File: config.mk
export PLATFORM = asap7
export DESIGN_NAME = sos_iir_ch_scheduler
export DESIGN_NICKNAME = d
export VERILOG_FILES = /design/src/rtl/sos_sched_pkg.sv /design/src/rtl/sos_iir_ch_scheduler_rr_arbiter.sv /design/src/rtl/sos_iir_ch_scheduler.sv
export SDC_FILE = /design/constraint.sdc
export NUM_CORES = 1
export LEC_CHECK = 0
export BUFFER_PORTS_ARGS = -buffer_cell BUFx3_ASAP7_75t_R
export CAP_MARGIN = 10
export CORE_MARGIN = 1.2
export CORE_UTILIZATION = 55
export CORNER = BC
export CTS_BUF_LIST = BUFx2_ASAP7_75t_R BUFx4_ASAP7_75t_R BUFx8_ASAP7_75t_R
export CTS_CLUSTER_DIAMETER = 40
export CTS_CLUSTER_SIZE = 14
export DETAILED_ROUTE_END_ITERATION = 8
export PLACE_DENSITY = 0.8
export SLEW_MARGIN = 5
export SYNTH_ARGS = -nofsm -noshare
export SYNTH_HDL_FRONTEND = slang
export SYNTH_SLANG_ARGS = --single-unit
export TNS_END_PERCENT = 30
File: constraint.sdc
# times in ps, capacitances in fF
create_clock -name clk_i -period 230 [get_ports clk_i]
set_input_delay 34.5 -clock clk_i [delete_from_list [all_inputs] [get_ports clk_i]]
set_output_delay 34.5 -clock clk_i [all_outputs]
set_load 0.5 [all_outputs]
File: src/rtl/sos_sched_pkg.sv
`default_nettype none
// ============================================================================
//  Module      : sos_sched_pkg
//  Description : Shared types and the round-robin pick function for the
//                multi-channel SOS IIR engine scheduler.
//  Revision    : 1.0 - initial release
// ============================================================================
package sos_sched_pkg;

    // Widest channel count the generic pick function can search
    localparam int RR_MAX_CH = 32;
    localparam int RR_IDX_W  = 5;

    typedef enum logic [2:0] {
        IDLE   = 3'd0,
        ISSUE  = 3'd1,
        WAIT   = 3'd2,
        RETURN = 3'd3,
        ABORT  = 3'd4
    } sched_state_t;

    typedef struct packed {
        logic                valid;
        logic [RR_IDX_W-1:0] idx;
    } rr_pick_t;

    // First set request strictly after ptr (wrapping modulo nch) wins
    function automatic rr_pick_t rr_pick(
        input logic [RR_MAX_CH-1:0] pending,
        input logic [RR_IDX_W-1:0]  ptr,
        input int                   nch
    );
        rr_pick_t r;
        int       j;
        r.valid = 1'b0;
        r.idx   = '0;
        for (int i = 1; i <= RR_MAX_CH; i++) begin
            j = (int'(ptr) + i) % nch;
            if (!r.valid && (i <= nch) && pending[RR_IDX_W'(j)]) begin
                r.valid = 1'b1;
                r.idx   = RR_IDX_W'(j);
            end
        end
        return r;
    endfunction

endpackage
`default_nettype wire

File: src/rtl/sos_iir_ch_scheduler_rr_arbiter.sv
`default_nettype none
// ============================================================================
//  Module      : rr_arbiter
//  Description : NCH-wide round-robin arbiter: combinational pick plus the
//                last-granted pointer register. Pointer resets to NCH-1 so
//                channel 0 wins first.
//  Revision    : 1.0 - initial release
// ============================================================================
module rr_arbiter
    import sos_sched_pkg::*;
#(
    parameter  int NCH = 4,
    localparam int CHW = $clog2(NCH)
) (
    input  logic           clk_i,
    input  logic           rst_n_i,
    input  logic [NCH-1:0] req_i,
    input  logic           advance_i,
    output logic           gnt_valid_o,
    output logic [CHW-1:0] gnt_idx_o
);

    logic [RR_IDX_W-1:0] r_ptr;
    rr_pick_t            w_pick;

    // Search for the next requester after the last granted channel
    always_comb begin
        w_pick = rr_pick(RR_MAX_CH'(req_i), r_ptr, NCH);
    end

    assign gnt_valid_o = w_pick.valid;
    assign gnt_idx_o   = w_pick.idx[CHW-1:0];

    // Pointer follows the granted channel only when the grant is taken
    always_ff @(posedge clk_i or negedge rst_n_i) begin
        if (!rst_n_i) begin
            r_ptr <= RR_IDX_W'(NCH - 1);
        end else if (advance_i && w_pick.valid) begin
            r_ptr <= w_pick.idx;
        end
    end

endmodule
`default_nettype wire

File: src/rtl/sos_iir_ch_scheduler.sv
`default_nettype none
// ============================================================================
//  Module      : sos_iir_ch_scheduler
//  Description : Time-shares one looped SOS IIR engine between NCH channels.
//                Captures one sample per channel, grants round-robin, drives
//                the engine state-bank select, routes the result back to its
//                owner and aborts a hung engine after TIMEOUT cycles.
//  Revision    : 1.0 - initial release
// ============================================================================
module sos_iir_ch_scheduler
    import sos_sched_pkg::*;
#(
    parameter  int NCH     = 4,
    parameter  int DW      = 16,
    parameter  int TIMEOUT = 64,
    localparam int CHW     = $clog2(NCH)
) (
    input  logic                    clk_i,
    input  logic                    rst_n_i,
    input  logic [NCH-1:0]          ch_valid_i,
    input  logic [NCH-1:0][DW-1:0]  ch_data_i,
    output logic [DW-1:0]           ch_data_o,
    output logic [NCH-1:0]          ch_valid_o,
    output logic [NCH-1:0]          overrun_o,
    output logic                    timeout_o,
    input  logic                    clear_i,
    output logic                    busy_o,
    output logic                    eng_start_o,
    output logic [DW-1:0]           eng_data_o,
    output logic [CHW-1:0]          eng_ctx_o,
    output logic                    eng_srst_o,
    input  logic [DW-1:0]           eng_data_i,
    input  logic                    eng_valid_i
);

    localparam int               c_CNT_W    = $clog2(TIMEOUT + 1);
    localparam logic [c_CNT_W-1:0] c_CNT_LAST = c_CNT_W'(TIMEOUT - 1);

    sched_state_t                r_state;
    sched_state_t                w_state_nxt;
    logic [NCH-1:0][DW-1:0]      r_hold;
    logic [NCH-1:0]              r_pending;
    logic [NCH-1:0]              w_issue_clr;
    logic [CHW-1:0]              r_gnt;
    logic [c_CNT_W-1:0]          r_cnt;
    logic                        w_pick_valid;
    logic [CHW-1:0]              w_pick_idx;
    logic                        w_grant;
    logic [DW-1:0]               w_issue_data;

    rr_arbiter #(
        .NCH        (NCH)
    ) u_arb (
        .clk_i      (clk_i),
        .rst_n_i    (rst_n_i),
        .req_i      (r_pending),
        .advance_i  (w_grant),
        .gnt_valid_o(w_pick_valid),
        .gnt_idx_o  (w_pick_idx)
    );

    assign w_grant   = (r_state == IDLE) && w_pick_valid;
    assign eng_ctx_o = r_gnt;

    // A strobe landing in the grant cycle is forwarded so the engine gets the newest sample
    assign w_issue_data = ch_valid_i[w_pick_idx] ? ch_data_i[w_pick_idx] : r_hold[w_pick_idx];

    // The granted channel's pending bit is consumed during ISSUE
    always_comb begin
        w_issue_clr = '0;
        for (int k = 0; k < NCH; k++) begin
            w_issue_clr[k] = (r_state == ISSUE) && (r_gnt == CHW'(k));
        end
    end

    // Per-channel sample capture, pending flags and sticky overrun flags
    always_ff @(posedge clk_i or negedge rst_n_i) begin
        if (!rst_n_i) begin
            r_hold    <= '0;
            r_pending <= '0;
            overrun_o <= '0;
        end else begin
            for (int k = 0; k < NCH; k++) begin
                if (ch_valid_i[k]) begin
                    r_hold[k]    <= ch_data_i[k];
                    r_pending[k] <= 1'b1;
                end else if (w_issue_clr[k]) begin
                    r_pending[k] <= 1'b0;
                end
                if (ch_valid_i[k] && r_pending[k] && !w_issue_clr[k]) begin
                    overrun_o[k] <= 1'b1;
                end else if (clear_i) begin
                    overrun_o[k] <= 1'b0;
                end
            end
        end
    end

    // Next-state logic for the issue/wait/return sequence
    always_comb begin
        w_state_nxt = r_state;
        case (r_state)
            IDLE:    if (w_pick_valid) w_state_nxt = ISSUE;
            ISSUE:   w_state_nxt = WAIT;
            WAIT: begin
                if (eng_valid_i) begin
                    w_state_nxt = RETURN;
                end else if (r_cnt == c_CNT_LAST) begin
                    w_state_nxt = ABORT;
                end
            end
            RETURN:  w_state_nxt = IDLE;
            ABORT:   w_state_nxt = IDLE;
            default: w_state_nxt = IDLE;
        endcase
    end

    // State register and registered outputs derived from the upcoming state
    always_ff @(posedge clk_i or negedge rst_n_i) begin
        if (!rst_n_i) begin
            r_state     <= IDLE;
            r_gnt       <= '0;
            r_cnt       <= '0;
            ch_data_o   <= '0;
            ch_valid_o  <= '0;
            timeout_o   <= 1'b0;
            busy_o      <= 1'b0;
            eng_start_o <= 1'b0;
            eng_data_o  <= '0;
            eng_srst_o  <= 1'b0;
        end else begin
            r_state     <= w_state_nxt;
            busy_o      <= (w_state_nxt != IDLE);
            eng_start_o <= (w_state_nxt == ISSUE);
            eng_srst_o  <= (w_state_nxt == ABORT);
            ch_valid_o  <= '0;
            if (w_grant) begin
                r_gnt      <= w_pick_idx;
                eng_data_o <= w_issue_data;
            end
            if (r_state == WAIT) begin
                r_cnt <= r_cnt + c_CNT_W'(1);
            end else begin
                r_cnt <= '0;
            end
            if ((r_state == WAIT) && eng_valid_i) begin
                ch_data_o  <= eng_data_i;
                ch_valid_o <= NCH'(1) << r_gnt;
            end
            if (w_state_nxt == ABORT) begin
                timeout_o <= 1'b1;
            end else if (clear_i) begin
                timeout_o <= 1'b0;
            end
        end
    end

endmodule
`default_nettype wire

==> results of run 1 <==
[registers in the layout, indices dropped and copies added, names as in the netlist, 2 cells and up]
name and cells:
r_hold 64, ch_data_o 16, eng_data_o 16, r_cnt 7, ch_valid_o 4, overrun_o 4
r_pending 4, eng_ctx_o 2, r_state 2, u_arb.r_ptr 2
[cell usage after synthesis (2+ instances only)]
| cell | n |
|---|---|
| DFFASRHQNx1 | 125 |
| NOR2x2 | 2 |
| INVx3 | 2 |
| BUFx4f | 5 |
| AO21x2 | 4 |
| AOI221x1 | 17 |
| OAI21x1 | 31 |
| INVx1 | 54 |
| BUFx2 | 19 |
| OR2x2 | 6 |
| OA211x2 | 2 |
| AND3x1 | 29 |
| AO221x1 | 3 |
| NAND2x1 | 8 |
| AOI21x1 | 3 |
| NOR2x1 | 67 |
| AO22x1 | 4 |
| AO21x1 | 83 |
| AO211x2 | 30 |
| BUFx3 | 12 |
| OR3x1 | 4 |
| AND2x2 | 21 |
| OA21x2 | 2 |
| BUFx6f | 8 |
[layout make-up]
cell class,count,area (µm²)
flip-flops and latches,125,47.4
fillers,723,43.8
multi-input cells,325,36.9
repair buffers,229,19.1
tie cells,125,5.47
clock buffers,22,3.67
well taps,94,2.74
inverters,58,2.67
clock inverters,10,0.758
[where the power goes]
| group | internal (µW) | switching (µW) |
|---|---|---|
| logic | 779 | 851 |
| registers | 971 | 129 |
| clock network | 429 | 325 |
| total | 2180 | 1300 |
[routing by layer]
metal	track usage, %	up-vias	share of wire, %	wire (µm)
M7	0	-	0	0
M6	0	0	0	0
M2	20.9	3462	31	609
M1	-	2399	-	-
M5	3.41	0	4.5	88
M4	4.04	96	11	216
M3	22.5	473	53	1030
[worst min-delay path, stage by stage]
cell and delay, ps:
BUFx2 11, BUFx3 11, AO21x1 16
[per-stage QoR]
step           cell area [µm²]  setup slack [ps]  instances
2_1_floorplan             96.8              43.4        678
3_3_place_gp               108              29.3        871
3_5_place_dp               108              25.8        871
4_1_cts                    118              21.7        985
5_1_grt                    119              17.0        988
6_report                   119              19.8        988
[cell families after synthesis]
logic type / Yosys count / synth area share (%)
AO/OA/AOI/OAI: 182 / 26.2
XOR/XNOR: 2 / 0.351
buffers and inverters: 103 / 7.78
flip-flops: 125 / 51.8
other: 1 / 0.0479
AND/OR/NAND/NOR: 141 / 13.8
[timing repair]
action,CTS,global route
setup endpoints to repair,0,0
hold endpoints to repair,95,3
setup buffers,0,0
hold buffers,82,3
[worst max path at each step]
stage                             from        endpoint  slack [ps]  depth (start not counted)
after floorplan           r_pending[1]   eng_data_o[6]          43                          7
after global placement    r_pending[1]   eng_data_o[9]          29                          6
after detailed placement  r_pending[1]   eng_data_o[9]          26                          6
after CTS                 r_pending[1]   eng_data_o[9]          22                          6
after global routing      r_pending[2]   eng_data_o[9]          17                          5
final                     r_pending[1]  eng_data_o[12]          20                          6
==> results.sh, run 1 <==
export IMPL_cpMaxStageDelayCell="DFFASRHQNx1"
export IMPL_hold_path_endpoint="r_hold[57]"
export IMPL_grt_max_degree=52
export IMPL_clock_root_buffer="BUFx4"
export IMPL_ir_drop_v=0.0112
export IMPL_area_growth_pct=29.8
export IMPL_hold_violations=0
export IMPL_clkTransAtPathRegs_ps=12
export IMPL_crit_required_ps=272
export IMPL_io_buffers=133
export IMPL_grt_pass1_wl_um=3070
export IMPL_powerDensity_nw_per_um2=29400
export IMPL_layout_commonest_cell="BUFx3"
export IMPL_critPathLaunchType="flop"
export IMPL_firstDrtPassIters=4
export IMPL_cpPeakStageDelay_ps=59
export IMPL_cts_max_path_buffers=2
export IMPL_cp_arrival_ps=252
export IMPL_grt_pass1_vias=6300
export IMPL_place_gp_congestion=0.548
export IMPL_synth_cell_types=37
export IMPL_initial_core_util_pct=56.3
export IMPL_numCtsBuffers=17
export IMPL_regToRegEndpoint="eng_data_o[12]"
export IMPL_rows=47
export IMPL_drive_above_1_share_pct=37.7
export IMPL_syn_cell_area_um2=91.4
export IMPL_worstHoldStart="ch_data_i[57]"
export IMPL_synth_top_cell_area_share_pct=51.8
export IMPL_critPathBufInv=2
export IMPL_synth_warning_count=1
export IMPL_timing_setup_tns_ps=0
export IMPL_crit_fanout=32
export IMPL_ctsResizeCount=0
export IMPL_grt_usage_pct=10.4
export IMPL_power_leakage_uw=0.0528
export IMPL_skew_ps=3.83
export IMPL_period_needed_ps=210
export IMPL_slew_headroom_pct=70.0
export IMPL_reg2reg_slack_ps=20
export IMPL_antenna_cells=0
export IMPL_drv_slew=0
export IMPL_cap_violations=0
export IMPL_cts_tree="done"
export IMPL_fmax_ghz=4.76
export IMPL_worstSetupPathType="flop to flop"
export IMPL_dieArea_um2=234
export IMPL_die_w_um=15.3
export IMPL_drc=0
export IMPL_syn_inst=554
export IMPL_drt_wl_total_um=1950
export IMPL_period_share_pct=91.4
export IMPL_tightest_slew_ps=96.0
export IMPL_dr_total_vias=6430
export IMPL_crit_chain="INVx3 -> AO221x1 -> BUFx6f -> AO211x2 -> OAI21x1 -> AOI221x1"
export IMPL_boundaryPins=134
export IMPL_vias_per_cell=6.51
export IMPL_synth_seq_cells=125
export IMPL_yosysSeqAreaShare_pct=51.8
export IMPL_endpoint_kind="flop"
export IMPL_timing_rr_start="r_pending[1]"
export IMPL_dp_hpwl_um=1440
export IMPL_drt_initial_drc_count=112
export IMPL_setup_viol=0
export IMPL_hold_path_class="input port to flop"
export IMPL_synth_area_top_cells="DFFASRHQNx1 52%, AO21x1 7.9%, AO211x2 7.7%, NOR2x1 6.4%, OAI21x1 4.0%"
export IMPL_htreeDepth=4
export IMPL_worstSkewPairLatency_ps=58
export IMPL_async_reset_ff_share_pct=100
export IMPL_power_total_uw=3480
export IMPL_hold_depth=3
export IMPL_ys_flop_type="DFFASRHQNx1"
export IMPL_ant_nets=0
export IMPL_status="complete, no violations"
export IMPL_core_area_um2=162
export IMPL_yosysTopAreaCell="DFFASRHQNx1"
export IMPL_syn_avg_cell_area_um2=0.165
export IMPL_utilization_pct=73.0
export IMPL_wl_per_cell_um=1.97
export IMPL_reg2reg_depth=6
export IMPL_layout_common_cells="139 x BUFx3, 125 x DFFASRHQNx1, 125 x TIEHIx1"
export IMPL_critPathTopFamily="compound AO/OA/AOI/OAI gates"
export IMPL_grt_overflow_total=0
export IMPL_rsz0062_at_grt="no"
export IMPL_die_y_um=15.3
export IMPL_hold_ws_ps=3.50
export IMPL_final_net_count=969
export IMPL_cts_sinks=125
Power figures use the tool's default switching activity.
==> inputs of run 2 (changes only) <==
--- a/config.mk
+++ b/config.mk
@@ -5,7 +5,7 @@
 export SDC_FILE = /design/constraint.sdc
 export NUM_CORES = 1
 export LEC_CHECK = 0
-export BUFFER_PORTS_ARGS = -buffer_cell BUFx3_ASAP7_75t_R
+export BUFFER_PORTS_ARGS = -buffer_cell BUFx2_ASAP7_75t_R
 export CAP_MARGIN = 10
 export CORE_MARGIN = 1.2
 export CORE_UTILIZATION = 55
@@ -19,4 +19,3 @@
 export SYNTH_ARGS = -nofsm -noshare
 export SYNTH_HDL_FRONTEND = slang
 export SYNTH_SLANG_ARGS = --single-unit
-export TNS_END_PERCENT = 30
==> run 2 against run 1 <==
Against the previous run:
- critical path type unchanged
- via count is 1.9% higher
- combinational power is 3% lower
- critical path depth stayed put
- global-route usage hardly changed
- sequential share of layout area is 0.50 points higher
==> results.sh, run 2 (synthesized netlist as in run 1, its figures left out) <==
export IMPL_p_clk_share_pct=22.5
export IMPL_boundaryPins=134
export IMPL_cp_arrival_ps=254
export IMPL_area_growth_pct=28.2
export IMPL_worstSkewPairLatency_ps=57
export IMPL_dieArea_um2=234
export IMPL_multi_input_area_um2=36.9
export IMPL_drive_above_1_share_pct=37.8
export IMPL_cts_tree="done"
export IMPL_grt_overflow_total=0
export IMPL_rows=47
export IMPL_crit_fanout=32
export IMPL_grt_pass1_wl_um=3070
export IMPL_final_net_count=970
export IMPL_ff_latch_area_um2=47.4
export IMPL_placed_cells=875
export IMPL_combPwrFrac_pct=45.6
export IMPL_period_share_pct=92.6
export IMPL_worstSetupPathType="flop to flop"
export IMPL_p_seq_share_pct=31.8
export IMPL_numCtsBuffers=17
export IMPL_wl_per_cell_um=1.96
export IMPL_cap_violations=0
export IMPL_core_area_um2=162
export IMPL_drt_wl_total_um=1940
export IMPL_timing_setup_tns_ps=0
export IMPL_power_leakage_uw=0.0502
export IMPL_ir_drop_v=0.00984
export IMPL_slew_headroom_pct=60.5
export IMPL_clkTransAtPathRegs_ps=11
export IMPL_tightest_slew_ps=126
export IMPL_dr_total_vias=6552
export IMPL_drc=0
export IMPL_top_regs="r_hold (64), ch_data_o (16), eng_data_o (16)"
export IMPL_cts_max_path_buffers=2
export IMPL_power_total_uw=3450
export IMPL_antenna_cells=0
export IMPL_wl_m3_um=994
export IMPL_grt_max_degree=51
export IMPL_place_gp_congestion=0.534
export IMPL_layout_common_cells="218 x BUFx2, 125 x DFFASRHQNx1, 125 x TIEHIx1"
export IMPL_skew_ps=3.27
export IMPL_endpoint_kind="flop"
export IMPL_drt_initial_drc_count=197
export IMPL_fmax_ghz=4.69
export IMPL_hold_path_class="input port to asynchronous set/reset pin"
export IMPL_crit_required_ps=271
export IMPL_drv_slew=0
export IMPL_largest_register_ffs=64
export IMPL_powerDensity_nw_per_um2=29500
export IMPL_vias_per_cell=6.62
export IMPL_clock_root_buffer="BUFx4"
export IMPL_final_cell_area_um2=117
export IMPL_ant_nets=0
export IMPL_nFillCells=723
export IMPL_period_needed_ps=213
export IMPL_rsz0062_at_grt="no"
export IMPL_die_y_um=15.3
export IMPL_hold_violations=0
export IMPL_cts_sinks=125
export IMPL_layout_cells_non_filler=989
export IMPL_status="complete, no violations"
export IMPL_dp_hpwl_um=1450
export IMPL_utilization_pct=72.2
export IMPL_initial_core_util_pct=56.3
export IMPL_grt_pass1_vias=6366
export IMPL_p_int_uw=2170
export IMPL_wl_m4_um=206
export IMPL_firstDrtPassIters=4
export IMPL_wl_m2_um=633
export IMPL_swShare_pct=37.2
export IMPL_setup_viol=0
export IMPL_regMostFlops="r_hold"
export IMPL_switchingPower_uw=1280
export IMPL_place_area_um2=107
export IMPL_critPathLaunchType="flop"
export IMPL_grt_usage_pct=10.4
export IMPL_htreeDepth=4
export IMPL_io_buffers=133
export IMPL_die_w_um=15.3
export IMPL_layout_commonest_cell="BUFx2"
[run 2: cell count changes in the layout (fill, tap and decap cells not counted)]
| cell | change |
|---|---|
| INVx3 | -2 |
| INVx4 | -3 |
| BUFx6f | +3 |
| BUFx2 | +132 |
| BUFx3 | -131 |
| BUFx8 | +2 |
[run 2: cell type report]
| cell class | count | share of cell area, % |
|---|---|---|
| inverters | 58 | 2.28 |
| multi-input cells | 325 | 31.5 |
| repair buffers | 230 | 14.9 |
| clock buffers | 27 | 3.62 |
| well taps | 94 | 2.34 |
| clock inverters | 5 | 0.299 |
| tie cells | 125 | 4.67 |
| flip-flops and latches | 125 | 40.4 |
[run 2: metal layers]
| metal | part of all wire (%) | GRT usage (%) |
|---|---|---|
| M7 | 0 | 0 |
| M6 | 0 | 0 |
| M5 | 5.5 | 4.19 |
| M4 | 11 | 3.34 |
| M3 | 51 | 21.4 |
| M2 | 33 | 22.1 |
[run 2: power by group through the flow]
stage | clock network, µW | registers, µW | logic, µW
after global placement | 0 | 1110 | 1520
after global routing | 809 | 1110 | 1650
final | 779 | 1100 | 1580
after detailed placement | 0 | 1110 | 1540
after CTS | 782 | 1100 | 1570
after floorplan | 0 | 1080 | 1370
[run 2: critical path, stage by stage, from the launching register on]
cell,delay [ps]
DFFASRHQNx1,59
INVx3,16
AO221x1,27
BUFx6f,23
AO211x2,33
OAI21x1,10
AOI221x1,13
[run 2: what timing repair did]
action / in CTS / in global routing
setup buffers: 0 / 0
hold endpoints to repair: 100 / 1
resized for setup: 0 / 0
hold buffers: 81 / 1
[run 2: final timing paths]
check | cells after the start | startpoint | to | slack [ps]
min in group clk_i | 3 | clear_i | overrun_o[1] | 4
min reg2reg | 2 | r_hold[38] | r_hold[38] | 47
max reg2reg | 6 | r_pending[1] | eng_data_o[11] | 17
min | 2 | rst_n_i | overrun_o[3] | 4
max in group asynchronous | 3 | rst_n_i | r_hold[18] | 147
max | 6 | r_pending[1] | eng_data_o[11] | 17
[run 2: metrics by stage]
| stage | worst slack, ps | hold WS (ps) |
|---|---|---|
| finish | 17.0 | 3.54 |
| global route | 14.3 | 1.27 |
| CTS | 20.7 | 0.173 |
| detailed placement | 24.5 | 46.7 |
| global placement | 28.7 | 46.2 |
| floorplan | 43.4 | 8.71 |
==> inputs of run 3 (changes only) <==
--- a/config.mk
+++ b/config.mk
@@ -5,7 +5,6 @@
 export SDC_FILE = /design/constraint.sdc
 export NUM_CORES = 1
 export LEC_CHECK = 0
-export BUFFER_PORTS_ARGS = -buffer_cell BUFx2_ASAP7_75t_R
 export CAP_MARGIN = 10
 export CORE_MARGIN = 1.2
 export CORE_UTILIZATION = 55
@@ -14,8 +13,9 @@
 export CTS_CLUSTER_DIAMETER = 40
 export CTS_CLUSTER_SIZE = 14
 export DETAILED_ROUTE_END_ITERATION = 8
-export PLACE_DENSITY = 0.8
-export SLEW_MARGIN = 5
+export DONT_BUFFER_PORTS = 1
+export PLACE_DENSITY = 0.73
+export SLEW_MARGIN = 20
 export SYNTH_ARGS = -nofsm -noshare
 export SYNTH_HDL_FRONTEND = slang
 export SYNTH_SLANG_ARGS = --single-unit
==> run 3 against run 2 <==
Against the previous run:
- the flow now finishes with violations (negative hold slack)
- count of clock-buffer cells in the layout shrank 2
- fmax grew 1.4%
- utilization fell by 2.4 points
- clock power decreased by 7.7%
- highest routed layer unchanged
- total power is 3.6% lower
- largest cell class unchanged
- clock skew up 0.35 ps
- critical path type unchanged
- largest power group unchanged
==> results.sh, run 3 (synthesized netlist as in run 1, its figures left out) <==
export IMPL_status="complete, but fails checks"
export IMPL_violations="negative hold slack"
export IMPL_endpoint_kind="flop"
export IMPL_critPathLaunchType="flop"
export IMPL_antenna_cells=0
export IMPL_cp_arrival_ps=251
export IMPL_wl_m4_um=231
export IMPL_drv_slew=0
export IMPL_tightest_slew_ps=197
export IMPL_period_share_pct=91.3
export IMPL_timing_rr_start="r_pending[1]"
export IMPL_wl_per_cell_um=2.11
export IMPL_regToRegEndpoint="eng_data_o[9]"
export IMPL_final_net_count=927
export IMPL_cts_setup_buffers=0
export IMPL_dr_total_vias=6508
export IMPL_cpMaxStageDelayCell="DFFASRHQNx1"
export IMPL_die_w_um=15.3
export IMPL_cts_max_path_buffers=2
export IMPL_final_cell_area_um2=113
export IMPL_die_y_um=15.3
export IMPL_critPathBufInv=2
export IMPL_io_buffers=0
export IMPL_power_leakage_uw=0.0474
export IMPL_cpPeakStageDelay_ps=59
export IMPL_cts_sinks=125
export IMPL_cts_tree="done"
export IMPL_drc=0
export IMPL_drt_wl_total_um=2000
export IMPL_layout_cells_non_filler=946
export IMPL_grt_usage_pct=10.2
export IMPL_boundaryPins=134
export IMPL_drive_above_1_share_pct=34.6
export IMPL_crit_required_ps=271
export IMPL_ir_drop_v=0.00974
export IMPL_ant_nets=0
export IMPL_period_needed_ps=210
export IMPL_placed_cells=736
export IMPL_power_total_uw=3330
export IMPL_htreeDepth=4
export IMPL_cts_hold_buffers_added=155
export IMPL_dieArea_um2=234
export IMPL_skew_ps=3.62
export IMPL_firstDrtPassIters=4
export IMPL_setup_viol=0
export IMPL_reg2reg_slack_ps=20
export IMPL_regMostFlops="r_hold"
export IMPL_rsz0062_at_grt="no"
export IMPL_worstSkewPairLatency_ps=57
export IMPL_reg2reg_depth=6
export IMPL_powerDensity_nw_per_um2=29400
export IMPL_clkTransAtPathRegs_ps=12
export IMPL_crit_fanout=32
export IMPL_core_area_um2=162
export IMPL_grt_overflow_total=0
export IMPL_layout_commonest_cell="BUFx2"
export IMPL_crit_chain="INVx3 -> AO221x1 -> BUFx6f -> AO211x2 -> OA21x2 -> AO222x2"
export IMPL_rows=47
export IMPL_slew_headroom_pct=38.3
export IMPL_grt_pass1_wl_um=3040
export IMPL_grt_pass1_vias=6012
export IMPL_area_growth_pct=24.0
export IMPL_wl_m3_um=1050
export IMPL_drt_initial_drc_count=145
export IMPL_fmax_ghz=4.76
export IMPL_clock_root_buffer="BUFx4"
export IMPL_place_area_um2=96.1
export IMPL_hold_ws_ps=-3.94
export IMPL_worstSetupPathType="flop to flop"
export IMPL_dp_hpwl_um=1310
export IMPL_hold_path_class="input port to asynchronous set/reset pin"
export IMPL_cap_violations=0
export IMPL_hold_violations=2
export IMPL_nFillCells=778
export IMPL_vias_per_cell=6.88
export IMPL_layout_common_cells="183 x BUFx2, 125 x DFFASRHQNx1, 125 x TIEHIx1"
export IMPL_critPathTopFamily="compound AO/OA/AOI/OAI gates"
export IMPL_place_gp_congestion=0.560
export IMPL_wl_m2_um=631
export IMPL_timing_setup_tns_ps=0
export IMPL_largest_register_ffs=64
export IMPL_top_regs="r_hold (64), ch_data_o (16), eng_data_o (16)"
export IMPL_grt_max_degree=126
export IMPL_numCtsBuffers=17
export IMPL_initial_core_util_pct=56.3
[run 3: cell count changes in the layout (fill, tap and decap cells not counted), sizes merged]
cell  previous run  this run
BUF            257       212
INV             63        65
[run 3: worst max path at each step]
stage,from,to,cells past startpoint
6_report,r_pending[1],eng_data_o[9],6
5_1_grt,r_pending[3],eng_data_o[11],6
4_1_cts,r_pending[1],eng_data_o[9],6
3_5_place_dp,r_pending[1],eng_data_o[9],6
3_3_place_gp,r_pending[1],eng_data_o[9],6
2_1_floorplan,r_pending[1],eng_data_o[6],7
[run 3: final cells by class]
class                           count  area (µm²)  share of cell area [%]
Tie cell                          125        5.47                    4.83
Inverter                           58        2.67                    2.35
Timing Repair Buffer              187        14.0                    12.4
Clock inverter                      7       0.467                   0.412
Clock buffer                       25        3.69                    3.26
Sequential cell                   125        47.4                    41.8
Multi-Input combinational cell    325        36.9                    32.5
Tap cell                           94        2.74                    2.42
[run 3: report_power, final]
group / switching [µW] / total [µW] / leakage, µW / internal, µW
combinational: 840 / 1510 / 0.0295 / 672
clock: 310 / 719 / 0.00337 / 409
sequential: 126 / 1100 / 0.0145 / 972
total: 1280 / 3330 / 0.0474 / 2050
[run 3: layer usage]
metal  share of wire [%]  vias up  track usage, %
M5                   4.4        0            3.22
M3                    52      492            21.6
M1                     -     2315               -
M6                     0        0               0
M2                    32     3606            21.3
M7                     0        -               0
M4                    12       95            4.14
[run 3: metrics by stage]
| stage | setup WS [ps] | utilization [%] |
|---|---|---|
| 2_1_floorplan | 43.4 | - |
| 4_1_cts | 21.7 | 68.7 |
| 6_report | 20.0 | 69.8 |
| 3_5_place_dp | 25.5 | 59.2 |
| 5_1_grt | 18.2 | 69.8 |
| 3_3_place_gp | 28.2 | 59.2 |
